[src/rtl/uart_tx_fifo.sv]
// uart_tx_fifo
// 8N1 UART transmitter fed by a byte FIFO. Writes are queued while the FIFO
// has room; the transmit FSM pops one byte per frame and sends frames
// back-to-back with no idle gap while bytes are queued.
//
// Ports
//   i_Clock      : single clock, rising edge
//   i_Reset      : synchronous active-high reset
//   i_Tx_DV      : write strobe, pushes i_Tx_Byte when o_Tx_Ready is high
//   i_Tx_Byte    : byte to transmit
//   o_Tx_Ready   : FIFO not full
//   o_Tx_Serial  : UART line, idle high
//   o_Tx_Active  : high while a frame is on the line
//   o_Tx_Done    : one-cycle pulse after each completed frame
//   o_Fifo_Count : occupied FIFO entries, 0..FIFO_DEPTH
module uart_tx_fifo #(
    parameter int CLKS_PER_BIT = 434,
    parameter int FIFO_DEPTH   = 16
) (
    input  logic                        i_Clock,
    input  logic                        i_Reset,
    input  logic                        i_Tx_DV,
    input  logic [7:0]                  i_Tx_Byte,
    output logic                        o_Tx_Ready,
    output logic                        o_Tx_Serial,
    output logic                        o_Tx_Active,
    output logic                        o_Tx_Done,
    output logic [$clog2(FIFO_DEPTH):0] o_Fifo_Count
);

    localparam int ADDR_W = $clog2(FIFO_DEPTH);
    localparam int CNT_W  = $clog2(CLKS_PER_BIT);
    localparam logic [CNT_W-1:0] LAST_CLK   = CNT_W'(CLKS_PER_BIT - 1);
    localparam logic [ADDR_W:0]  FULL_COUNT = (ADDR_W + 1)'(FIFO_DEPTH);

    typedef enum logic [1:0] {IDLE, START, DATA, STOP} state_t;

    state_t            state;
    state_t            state_next;
    logic [7:0]        fifo_mem [FIFO_DEPTH];
    logic [ADDR_W-1:0] wr_ptr;
    logic [ADDR_W-1:0] rd_ptr;
    logic [CNT_W-1:0]  clk_cnt;
    logic [2:0]        bit_idx;
    logic [7:0]        shift_reg;
    logic              push;
    logic              pop;
    logic              fifo_empty;
    logic              bit_end;
    logic              stop_done_q;

    assign o_Tx_Ready = (o_Fifo_Count != FULL_COUNT);
    assign fifo_empty = (o_Fifo_Count == '0);
    assign bit_end    = (clk_cnt == LAST_CLK);

    // A write during reset is ignored; a write while full is dropped even
    // if the FSM pops on the same edge, because o_Tx_Ready reflects the
    // count before that edge.
    assign push = i_Tx_DV && o_Tx_Ready && !i_Reset;

    always_ff @(posedge i_Clock) begin
        if (push) begin
            fifo_mem[wr_ptr] <= i_Tx_Byte;
        end
    end

    always_ff @(posedge i_Clock) begin
        if (i_Reset) begin
            wr_ptr       <= '0;
            rd_ptr       <= '0;
            o_Fifo_Count <= '0;
        end else begin
            if (push) begin
                wr_ptr <= wr_ptr + 1'b1;
            end
            if (pop) begin
                rd_ptr <= rd_ptr + 1'b1;
            end
            case ({push, pop})
                2'b10:   o_Fifo_Count <= o_Fifo_Count + 1'b1;
                2'b01:   o_Fifo_Count <= o_Fifo_Count - 1'b1;
                default: o_Fifo_Count <= o_Fifo_Count;
            endcase
        end
    end

    always_ff @(posedge i_Clock) begin
        if (i_Reset) begin
            state <= IDLE;
        end else begin
            state <= state_next;
        end
    end

    // The stop bit's last cycle chains straight into the next START when a
    // byte is waiting, which gives gap-free back-to-back frames.
    always_comb begin
        state_next = state;
        pop        = 1'b0;
        case (state)
            IDLE: begin
                if (!fifo_empty) begin
                    pop        = 1'b1;
                    state_next = START;
                end
            end
            START: begin
                if (bit_end) begin
                    state_next = DATA;
                end
            end
            DATA: begin
                if (bit_end && bit_idx == 3'd7) begin
                    state_next = STOP;
                end
            end
            STOP: begin
                if (bit_end) begin
                    if (!fifo_empty) begin
                        pop        = 1'b1;
                        state_next = START;
                    end else begin
                        state_next = IDLE;
                    end
                end
            end
            default: state_next = IDLE;
        endcase
    end

    always_ff @(posedge i_Clock) begin
        if (i_Reset) begin
            clk_cnt   <= '0;
            bit_idx   <= '0;
            shift_reg <= '0;
        end else begin
            if (pop) begin
                shift_reg <= fifo_mem[rd_ptr];
            end
            if (state == IDLE || bit_end) begin
                clk_cnt <= '0;
            end else begin
                clk_cnt <= clk_cnt + 1'b1;
            end
            if (state != DATA) begin
                bit_idx <= '0;
            end else if (bit_end) begin
                bit_idx <= (bit_idx == 3'd7) ? 3'd0 : bit_idx + 3'd1;
            end
        end
    end

    // Line outputs are registered from the current state, so the line trails
    // the state register by one cycle. The done pulse is delayed one more
    // stage so it lands on the cycle after the stop bit has fully left the
    // line.
    always_ff @(posedge i_Clock) begin
        if (i_Reset) begin
            o_Tx_Serial <= 1'b1;
            o_Tx_Active <= 1'b0;
            o_Tx_Done   <= 1'b0;
            stop_done_q <= 1'b0;
        end else begin
            case (state)
                START:   o_Tx_Serial <= 1'b0;
                DATA:    o_Tx_Serial <= shift_reg[bit_idx];
                default: o_Tx_Serial <= 1'b1;
            endcase
            o_Tx_Active <= (state != IDLE);
            stop_done_q <= (state == STOP) && bit_end;
            o_Tx_Done   <= stop_done_q;
        end
    end

endmodule

[config.mk]
export PLATFORM = asap7
export DESIGN_NAME = uart_tx_fifo
export DESIGN_NICKNAME = d
export VERILOG_FILES = /design/src/rtl/uart_tx_fifo.sv
export SDC_FILE = /design/constraint.sdc
export NUM_CORES = 1
export LEC_CHECK = 0
export ABC_AREA = 1
export BUFFER_PORTS_ARGS = -buffer_cell BUFx2_ASAP7_75t_R
export CAP_MARGIN = 20
export CORE_UTILIZATION = 40
export CORNER = WC
export DETAILED_ROUTE_END_ITERATION = 8
export GPL_ROUTABILITY_DRIVEN = 0
export GPL_TIMING_DRIVEN = 1
export PLACE_DENSITY = 0.66
export SETUP_SLACK_MARGIN = 20.0
export SLEW_MARGIN = 20
export SYNTH_ARGS = -nofsm -noshare
export SYNTH_HDL_FRONTEND = slang
export SYNTH_SLANG_ARGS = --single-unit
[constraint.sdc]
# times in ps, capacitances in fF
create_clock -name i_Clock -period 650 [get_ports i_Clock]
set_input_delay 65 -clock i_Clock [delete_from_list [all_inputs] [get_ports i_Clock]]
set_output_delay 65 -clock i_Clock [all_outputs]
set_load 5 [all_outputs]
## Word level (Yosys, flattened, before mapping)

Memory sizes are Yosys's and may differ from the RTL's. A register that Yosys moved wholly into a read port is not among the register bits.
Cells that the tools add are included.

| storage, ports and cells | value |
|---|---|
| register bits after elaboration | 31 |
| RAM bits | 128 |
| input bits | 11 |
| output and inout port bits | 9 |
| logic and storage cells | 60 |
| memories kept | 1 |

Memories:

| memory | words | width | read ports | clocked after Yosys merged registers in | wr ports | RTL line | source |
|---|---|---|---|---|---|---|---|
| fifo_mem | 16 | 8 | 1 | 1 | 1 | 40 | `logic [7:0] fifo_mem [FIFO_DEPTH];` |

| cells by class | value |
|---|---|
| add/subtract/negate cells | 6 |
| order comparisons | 1 |
| eq/ne operators | 13 |
| multiplexer cells | 16 |
| reduce and logical (&&, ||, !) cells | 13 |

Operators with widths:

| cell | count |
|---|---|
| $ne 2x2->1 const B | 5 |
| $pmux 5 s2 | 1 |
| $add 9x1->9 const B | 1 |
| $eq 9x9->1 const B | 1 |
| $add 4x1->4 const B | 2 |
| $mux 2 | 4 |
| $pmux 2 s4 | 1 |
| $eq 2x2->1 const B | 3 |
| $mux 1 | 6 |
| $add 5x1->5 const B | 1 |
| $logic_not 5->1 | 1 |
| $ne 5x5->1 const B | 1 |
| $sub 5x1->5 const B | 1 |
| $eq 2x1->1 const B | 2 |
| $logic_and 1x1->1 | 4 |
| $lt 3x4->1 const B | 1 |
| $pmux 1 s2 | 2 |
| $reduce_and 4->1 | 1 |
| $reduce_bool 2->1 | 2 |
| $reduce_or 2->1 | 2 |
| $add 3x1->3 const B | 1 |
| $bmux 1 s3 | 1 |
| $eq 3x3->1 const B | 1 |
| $mux 3 | 1 |
| 3 further kinds | 3 |

## Longest topological paths before layout

Gate-level depths: netlist of the first run.

| depth | value |
|---|---|
| word-level depth | 6 |
| gate-level depth with buffers | 14 |
| depth with buffers taken out | 14 |

## Worst setup path after synthesis of the first run

OpenSTA, ideal clock, no wires.

| timing path | value |
|---|---|
| path kind | register -> register |
| from | reg clk_cnt[8] |
| to | reg o_Fifo_Count[3] |
| setup time | 30.0 ps |
| data arrival time | 614.7 ps |
| required time | 620.0 ps |
| path slack | 5.3 ps |
| stages on the path, launching flop included | 15 |
| buffers on the path | 0 |
| clock period less this slack | 644.7 ps |
| cell sequence | DFFHQNx1 NOR2x1 INVx1 NOR3x1 AOI21x1 NOR2x2 NAND2x2 INVx2 FAx1 INVx1 FAx1 XNOR2x2 NOR2x1 AOI21x1 AOI21x1 |

| between the ends | value |
|---|---|
| longest elaborated chain between the ends | 5 |
| elaborated cells on any way between the ends | 7 |
| those cells by class | eq/ne: 3; mux: 3; reduce/logical: 1 |

Ends and longest elaborated chain:

| element | RTL line | source |
|---|---|---|
| start: declaration | 43 | `logic [CNT_W-1:0] clk_cnt;` |
| start signal: assignment | 143 | `clk_cnt <= clk_cnt + 1'b1;` |
| $eq 9x9->1 (*) | 54 | `assign bit_end = (clk_cnt == LAST_CLK);` |
| $mux 1 (*) | 118 | `if (bit_end) begin` |
| $pmux 1 s2 (*) | 100 | `case (state)` |
| $eq 2x1->1 / $eq 2x2->1 (equally long branches) | 79 | `case ({push, pop})` |
| $pmux 5 s2 / $reduce_bool 2->1 (equally long branches) | n/a |  |
| end signal: assignment | 80 | `2'b10: o_Fifo_Count <= o_Fifo_Count + 1'b1;` |
| end signal: assignment | 81 | `2'b01: o_Fifo_Count <= o_Fifo_Count - 1'b1;` |
| end signal: assignment | 82 | `default: o_Fifo_Count <= o_Fifo_Count;` |
| end: declaration | 28 | `output logic [$clog2(FIFO_DEPTH):0] o_Fifo_Count` |

Every way passes the cells marked *; elsewhere a longest branch is shown, timed or not.
A chain may end at the register's enable or synchronous reset.

## Final worst setup path of the first run

| timing path | value |
|---|---|
| from | reg state[0] |
| to | reg o_Fifo_Count[3] |

| between the ends | value |
|---|---|
| longest elaborated chain between the ends | 4 |
| elaborated cells on any way between the ends | 7 |
| those cells by class | eq/ne: 3; mux: 2; reduce/logical: 2 |

Ends and longest elaborated chain:

| element | RTL line | source |
|---|---|---|
| start: declaration | 38 | `state_t state;` |
| start signal: assignment | 91 | `state <= state_next;` |
| $eq 2x2->1 / $logic_not 2->1 (equally long branches) | 100 |  |
| $pmux 1 s2 (*) | 100 |  |
| $eq 2x1->1 / $eq 2x2->1 (equally long branches) | 79 |  |
| $pmux 5 s2 / $reduce_bool 2->1 (equally long branches) | n/a |  |

Marked as above.

==> results of run 1 <==
## worst max-delay path, stage by stage (launching register included)
cell      delay [ps]
DFFHQNx1         110
AND2x2            58
NOR2x1            23
INVx1             17
NAND2x1           39
NOR2x2            29
NAND2x2           26
INVx3             20
FAx1              39
INVx1             37
FAx1              41
XNOR2x2           68
NOR2x1            22
AOI21x1           21
AOI21x1           18
## cells by family (layout without fill, tap and decap cells)
| family | count (synthesis) | after routing | synth area share |
|---|---|---|---|
| xor+xnor | 4 | 4 | 0.00537 |
| simple gates | 267 | 267 | 0.206 |
| flops | 167 | 167 | 0.408 |
| compound gates | 337 | 337 | 0.290 |
| buf+inv | 141 | 135 | 0.0877 |
| fa+ha+maj | 2 | 2 | 0.00342 |
## stage by stage
stage	hold WS, ps	util	cell area [um2]
global placement	73.7	0.403	118
floorplan	70.6	-	119
detailed placement	73.1	0.403	118
global route	3.90	0.428	125
finish	9.91	0.428	125
CTS	6.98	0.427	125
## area by class of cell
cell class,count,share of cell area
multi-input cells,610,0.480
flip-flops and latches,167,0.389
clock buffers,19,0.0320
well taps,126,0.0293
inverters,71,0.0265
clock inverters,13,0.0230
repair buffers,32,0.0202
## report_power, final
part	switching [W]	total, W	leakage [nW]	internal [W]
registers	0.0000210	0.000315	520	0.000294
logic	0.000133	0.000239	949	0.000105
clock network	0.000105	0.000218	110	0.000114
total	0.000258	0.000773	1580	0.000513
## metal layers
metal / global-route usage / part of all wire / vias up / wire (um)
M1: - / - / 2994 / -
M2: 0.177 / 0.45 / 4151 / 954
M3: 0.143 / 0.49 / 224 / 1040
M4: 0.0148 / 0.048 / 36 / 102
M5: 0.0160 / 0.015 / 0 / 33
M6: 0 / 0 / 0 / 0
M7: 0 / 0 / - / 0
## layout by cell type, fill, tap and decap left out, types with 7 or more instances in the layout
cell type	n
DFFHQNx1	165
NAND2x1	136
OA21x2	116
AO21x1	113
AOI21x1	66
INVx1	65
NOR2x1	52
OR3x1	33
OAI21x1	29
BUFx2	28
BUFx10	17
AND3x1	15
AND2x2	9
AOI22x1	9
NAND3x1	7
## final timing paths
kind                                    from               to  slack [ps]  depth (start not counted)
worst max-delay path                state[0]  o_Fifo_Count[3]          53                         14
worst max register to register      state[0]  o_Fifo_Count[3]          53                         14
worst min-delay path            i_Tx_Byte[7]   fifo_mem[8][7]          10                          2
worst min register to register   stop_done_q        o_Tx_Done          66                          1
==> results.cfg, run 1 <==
[power_and_ir_drop]
power_density_nw_per_um2 = 6160
p_leak_nw = 1580
irDropWorstVdd_mv = 2.17
p_total_w = 0.000773

[routing]
firstDrtPassIters = 3
viasPerCell = 7.13
via_count = 7405
drtAntennaViolNets = 0
first_iter_violations = 106
drcViolationCount = 0
wl_um = 2130
wl_per_cell_um = 2.05

[sta]
setup_viol = 0
fin_crit_sh = 0.918
fin_ws_ps = 53.5
tightest_slew_ps = 248
hold_viol_final = 0
fin_worst_skew_ps = 9.47
fmax_mhz = 1680
slew_viol_final = 0
period_needed_ps = 597
rsz0062_at_grt = false
fin_tns_setup_ps = 0
maxSlewHeadroom = 0.225

[grt]
grt_pass1_vias = 6600
grt-ovfl-total = 0
grt_max_degree = 82
grt_usage = 0.0720
grt_pass1_wl_um = 3370

[critical_path]
worst-path-max-fanout = 6
arrival_ps = 696
crit_required_ps = 749
cp-end-kind = flip-flop
cp-start-kind = flip-flop
crit_type = reg -> reg

[final_layout]
syn2layout_area_growth_pct = 5.03
multi_input_area_um2 = 60.3
final_cells = 1038
fillers = 1468
ff_latch_area_um2 = 48.7
drive_gt1_frac = 0.235
largest_register_ffs = 128
fin_nets = 912
diodes = 0

[synth]
ys_warn_count = 1
synthArstFlopShare = 0
yosysMostFrequentCell = DFFHQNx1
synthCells = 918
synth_seq_cells = 167
synth_fp_nets = 931
synthTopCellsByArea = DFFHQNx1 (41%), NAND2x1 (10%), OA21x2 (9.9%)
yosysSeqAreaShare = 0.408
synth_cell_types = 31
yosysTopAreaCellShare = 0.408
synthesis.area_um2 = 119
ys_top_cells_by_count = DFFHQNx1 (167), NAND2x1 (136), OA21x2 (116)
synth_flop_cell = DFFHQNx1
yosysTopAreaCell = DFFHQNx1
postSynthAreaPerCell_um2 = 0.130

[place]
dp_slack_ps = 59.0
io_buffers = 19
hpwl_um = 1360
dp_cells = 1003

[clock_tree]
postCtsSetupBuffers = 0
cts-root-buf = BUFx4
numCtsBuffers = 17
cts_max_path_buffers = 2
cts_tree = built
insertion_delay_ps = 128
postCtsHoldBufs = 1
cts-resized-gates = 0
cts.clk_slew.worst_paths_ps = 26
cts_sinks = 167
htreeDepth = 4

[die]
coreArea_um2 = 293
dieHeight_um = 19.3
rows = 63
dieArea_um2 = 372
ios = 20
die_x_um = 19.3
initial_core_util = 0.408

[min_path]
hp-class = in -> reg

[outcome]
status = finished clean

[job]
maxCapViolations = 0
Power figures use the tool's default switching activity.
==> run 2: changes to the inputs <==
ABC_AREA = default   (was 1)
==> run 2 against run 1 <==
Compared with the run above:
- global-route usage decreased by 0.052 points
- critical path depth decreased by 3
- setup slack improved by 12 ps
- largest cell class unchanged
==> results.cfg, run 2 <==
[outcome]
status = finished clean

[routing]
wl_um = 2100
wl_per_cell_um = 2.03
drcViolationCount = 0
viasPerCell = 7.16
drtAntennaViolNets = 0
firstDrtPassIters = 4
via_count = 7377
first_iter_violations = 206

[place]
io_buffers = 19
dp_cells = 998
hpwl_um = 1360

[power_and_ir_drop]
p_leak_nw = 1580
p_total_w = 0.000766
power_density_nw_per_um2 = 6220
irDropWorstVdd_mv = 2.36

[critical_path]
r2r-end = o_Fifo_Count[3]
arrival_ps = 709
reg2reg_from = o_Fifo_Count[3]
cp-end-kind = flip-flop
r2r_cells = 11
cp-start-kind = flip-flop
worst-path-buf-inv = 2
cpMaxStageDelayCell = DFFHQNx1
r2r_slack_ps = 66
worst-path-max-fanout = 7
cp_top_family = simple AND/OR/NAND/NOR gates
crit_type = reg -> reg
max_stage_delay_ps = 104
crit_required_ps = 774
cp_cell_sequence = AND4x1 -> AOI21x1 -> AND2x2 -> AND2x2 -> FAx1 -> INVx1 -> FAx1 -> INVx1 -> OA211x2 -> OA21x2 -> OA21x2

[synth]
synthTopCellsByArea = DFFHQNx1 (42%), AO21x1 (13%), NOR2x1 (8.4%)
synth_fp_nets = 917
synth_seq_cells = 167
synthCells = 904
postSynthAreaPerCell_um2 = 0.128
ys_top_cells_by_count = DFFHQNx1 (167), AO21x1 (166), NOR2x1 (111)
synth_flop_cell = DFFHQNx1
yosysTopAreaCell = DFFHQNx1
synthesis.area_um2 = 116
synthArstFlopShare = 0
yosysTopAreaCellShare = 0.420
yosysSeqAreaShare = 0.420
ys_warn_count = 1
synth_cell_types = 36
yosysMostFrequentCell = DFFHQNx1

[sta]
slew_viol_final = 0
maxSlewHeadroom = 0.310
fin_crit_sh = 0.899
period_needed_ps = 584
fin_worst_skew_ps = 9.86
setup_viol = 0
fmax_mhz = 1710
fin_tns_setup_ps = 0
rsz0062_at_grt = false
tightest_slew_ps = 221
hold_viol_final = 0
holdWs_ps = 9.31

[die]
dieHeight_um = 19.0
initial_core_util = 0.409
dieArea_um2 = 362
rows = 62
die_x_um = 19.0
ios = 20
coreArea_um2 = 284

[clock_tree]
postCtsSetupBuffers = 0
cts.clk_slew.worst_paths_ps = 28
htreeDepth = 4
numCtsBuffers = 17
cts-root-buf = BUFx4
cts_tree = built
cts_sinks = 167
cts_max_path_buffers = 2
insertion_delay_ps = 127

[grt]
grt_pass1_wl_um = 3350
grt_usage = 0.0714
grt_pass1_vias = 6478
grt_max_degree = 51
grt-ovfl-total = 0

[final_layout]
final_cells = 1031
post-route-util = 0.434
drive_gt1_frac = 0.288
fillers = 1377
final_common_cell = AO21x1
layout_common_cells = AO21x1 (166), DFFHQNx1 (165), NOR2x1 (111), AND2x2 (59), NAND2x1 (56)
largest_register_ffs = 128
syn2layout_area_growth_pct = 6.34
diodes = 0
fin_nets = 907

[min_path]
hp-start = i_Tx_Byte[3]
min_to = fifo_mem[2][3]
min_path_cells = 2
hp-class = in -> reg

[job]
maxCapViolations = 0
==> run 2: changes by cell type after synthesis, sizes merged, moves of 15 or more <==
cell   before  now
OAI21      29    7
NOR2       56  111
AOI21      66   13
INV        71   56
AND2        9   59
OR2         0   22
OA21      116   31
NAND2     141   59
AO21      115  167
OA211       1   49
==> run 2: kinds of logic (layout without fill, tap and decap cells) <==
group	Yosys count	count (layout)	share of synthesized area
XOR/XNOR	12	12	0.0167
AO/OA/AOI/OAI	280	280	0.244
buffers and inverters	129	132	0.0724
AND/OR/NAND/NOR	314	314	0.243
adder cells (fa/ha/maj)	2	2	0.00352
flip-flops	167	167	0.420
==> run 2: cell type report <==
type                       count  area [um2]  area share
sequential                   167        48.7       0.395
inverter                      56        2.51      0.0203
clock inverter                12        2.13      0.0173
timing repair buffer          44        3.37      0.0273
multi-input combinational    608        58.9       0.477
tap                          124        3.62      0.0293
clock buffer                  20        4.08      0.0331
==> run 2: what timing repair did <==
| item | 4_1_cts | 5_1_grt |
|---|---|---|
| resized for setup | 0 | 0 |
| endpoints found under the hold margin | 1 | 0 |
| hold buffers | 1 | 0 |
==> run 2: worst max-delay path by stage <==
| stage | slack (ps) | depth (start not counted) | startpoint | end |
|---|---|---|---|---|
| 6_report | 66 | 11 | o_Fifo_Count[3] | o_Fifo_Count[3] |
| 5_1_grt | 45 | 11 | o_Fifo_Count[3] | o_Fifo_Count[3] |
| 4_1_cts | 66 | 11 | o_Fifo_Count[3] | o_Fifo_Count[3] |
| 2_1_floorplan | 80 | 12 | o_Fifo_Count[3] | o_Fifo_Count[3] |
| 3_3_place_gp | 70 | 11 | o_Fifo_Count[3] | o_Fifo_Count[3] |
| 3_5_place_dp | 64 | 11 | o_Fifo_Count[3] | o_Fifo_Count[3] |
==> run 2: metal layers <==
metal | global-route usage | up-vias | wire length [um]
M1 | - | 3003 | -
M5 | 0.0148 | 2 | 31
M6 | 0 | 0 | 0
M3 | 0.137 | 271 | 989
M7 | 0 | - | 0
M4 | 0.0153 | 22 | 136
M2 | 0.182 | 4079 | 939
==> run 2: per-stage QoR <==
| step | setup WS, ps | instance area (um2) |
|---|---|---|
| 3_5_place_dp | 64.4 | 117 |
| 6_report | 65.7 | 123 |
| 5_1_grt | 45.0 | 123 |
| 2_1_floorplan | 80.2 | 116 |
| 4_1_cts | 65.6 | 123 |
| 3_3_place_gp | 70.2 | 117 |
==> run 2: power by group <==
group / internal, W / leakage (nW) / switching [W] / total [W]
Sequential: 0.000300 / 521 / 0.0000285 / 0.000329
Combinational: 0.000110 / 957 / 0.000113 / 0.000224
Clock: 0.000113 / 107 / 0.000100 / 0.000213
Total: 0.000523 / 1580 / 0.000242 / 0.000766
==> run 3: changes to the inputs <==
BUFFER_PORTS_ARGS = default   (was -buffer_cell BUFx2_ASAP7_75t_R)
CORE_UTILIZATION = 45   (was 40)
DONT_BUFFER_PORTS = 1   (was default)
PLACE_DENSITY = 0.69   (was 0.66)
clock period = 660 ps   (was 650 ps; I/O delays follow)
==> run 3 against run 2 <==
Compared with the run above:
- combinational power about the same
- setup slack better by 4.2 ps
- clock skew up 0.22 ps
- first-iteration DRC count down 9.2%
- count of clock-buffer cells in the layout up 6
- die area down 10%
- sequential share of layout area up 0.12 points
- register-to-register slack better by 4 ps
- clock power up 18%
- core utilization up 4.8 points
- flip-flop and latch count unchanged
- critical path depth unchanged
==> results.cfg, run 3 (synthesized netlist as in run 2, its figures left out) <==
[power_and_ir_drop]
switchingPower_w = 0.000232
sw_frac_of_total = 0.293
seqPwrFrac = 0.405
irDropWorstVdd_mv = 3.56
p_comb_frac = 0.278
intPower_w = 0.000559
p_leak_nw = 1590
clkPwrFrac = 0.317
power_density_nw_per_um2 = 6450

[final_layout]
syn2layout_area_growth_pct = 5.99
fin_nets = 892
diodes = 0
fillers = 1241
ff_latch_area_um2 = 48.7
largest_register_ffs = 128
multi_input_area_um2 = 58.9
post-route-util = 0.483
layout_common_cells = AO21x1 (166), DFFHQNx1 (166), NOR2x1 (111), AND2x2 (59), NAND2x1 (56)
drive_gt1_frac = 0.274

[routing]
via_count = 7342
drtAntennaViolNets = 0
wl_um = 2050
drcViolationCount = 0
first_iter_violations = 187
firstDrtPassIters = 4
wl_per_cell_um = 2.03
viasPerCell = 7.27

[clock_tree]
cts_tree = built
numCtsBuffers = 17
cts_sinks = 167
cts_max_path_buffers = 2
htreeDepth = 4
insertion_delay_ps = 128
cts.clk_slew.worst_paths_ps = 26
cts-root-buf = BUFx4

[sta]
rsz0062_at_grt = false
hold_viol_final = 0
tightest_slew_ps = 235
fin_worst_skew_ps = 10.1
fin_tns_setup_ps = 0
slew_viol_final = 0
fmax_mhz = 1690
maxSlewHeadroom = 0.266
fin_crit_sh = 0.894
period_needed_ps = 590
setup_viol = 0

[critical_path]
cp_cell_sequence = AND4x1 -> AO211x2 -> AND2x2 -> AND2x2 -> FAx1 -> INVx1 -> FAx1 -> INVx1 -> OA211x2 -> OA21x2 -> OA21x2
r2r_cells = 11
cpMaxStageDelayCell = DFFHQNx1
cp-start-kind = flip-flop
reg2reg_from = o_Fifo_Count[3]
max_stage_delay_ps = 102
cp-end-kind = flip-flop
crit_required_ps = 771
r2r-end = o_Fifo_Count[3]
worst-path-max-fanout = 7
crit_start = o_Fifo_Count[3]
crit_path_end = o_Fifo_Count[3]
r2r_slack_ps = 70
arrival_ps = 701
crit_type = reg -> reg

[place]
hpwl_um = 1330
io_buffers = 0

[grt]
grt-ovfl-total = 0
grt_pass1_vias = 6519
grt_usage = 0.0777
grt_pass1_wl_um = 3270
grt_max_degree = 62

[die]
initial_core_util = 0.455
dieArea_um2 = 326
rows = 59
dieHeight_um = 18.1
coreArea_um2 = 255
die_x_um = 18.1
ios = 20

[min_path]
hp-class = in -> reg

[outcome]
status = finished clean

[job]
maxCapViolations = 0
==> run 3: how the worst min path moves through the flow <==
stage / startpoint / depth (start not counted) / to
detailed placement: i_Reset / 1 / o_Tx_Done
global route: i_Reset / 2 / wr_ptr[3]
floorplan: stop_done_q / 1 / o_Tx_Done
global placement: i_Reset / 1 / o_Tx_Done
CTS: i_Reset / 2 / wr_ptr[3]
finish: i_Reset / 2 / wr_ptr[3]
==> run 3: per-layer routing <==
metal	wire, um	vias up	part of all wire	track usage
M7	0	-	0	0
M6	0	0	0	0
M5	29	0	0.014	0.0157
M4	142	31	0.069	0.0191
M3	966	291	0.47	0.148
M2	910	4047	0.44	0.197
M1	-	2973	-	-
==> run 3: critical path, delay by kind of cell, from the launching register on <==
kind / cells / cell delay [ps]
adder cells (fa/ha/maj): 2 / 74
buffers and inverters: 2 / 59
flip-flops: 1 / 102
AND/OR/NAND/NOR: 3 / 165
AO/OA/AOI/OAI: 4 / 173
==> run 3: area by class of cell <==
| type | instances | share of cell area |
|---|---|---|
| timing repair buffer | 29 | 0.0186 |
| tap | 118 | 0.0280 |
| sequential | 167 | 0.396 |
| clock inverter | 6 | 0.00842 |
| inverter | 56 | 0.0203 |
| clock buffer | 26 | 0.0492 |
| multi-input combinational | 608 | 0.479 |
==> run 3: timing repair <==
| action | CTS | global route |
|---|---|---|
| hold buffers | 11 | 0 |
| endpoints found under the hold margin | 141 | 0 |
| setup buffers | 0 | 0 |
| resized for setup | 0 | 0 |
==> run 3: power groups by stage <==
stage / registers [W] / clock network [W] / logic [W]
floorplan: 0.000326 / 0 / 0.000207
global placement: 0.000329 / 0 / 0.000216
detailed placement: 0.000329 / 0 / 0.000217
CTS: 0.000321 / 0.000253 / 0.000221
global route: 0.000323 / 0.000261 / 0.000232
finish: 0.000321 / 0.000251 / 0.000221
==> run 3: per-stage QoR <==
step                std cells  hold WS [ps]  setup slack (ps)  instance area [um2]  power (W)
global placement          965          60.4              73.8                  115   0.000545
detailed placement        967          60.8              66.5                  115   0.000546
floorplan                 904          71.7              90.2                  116   0.000533
CTS                      1010          1.67              69.6                  123   0.000795
finish                   1010          3.00              69.9                  123   0.000793
global route             1010          1.55              44.0                  123   0.000816
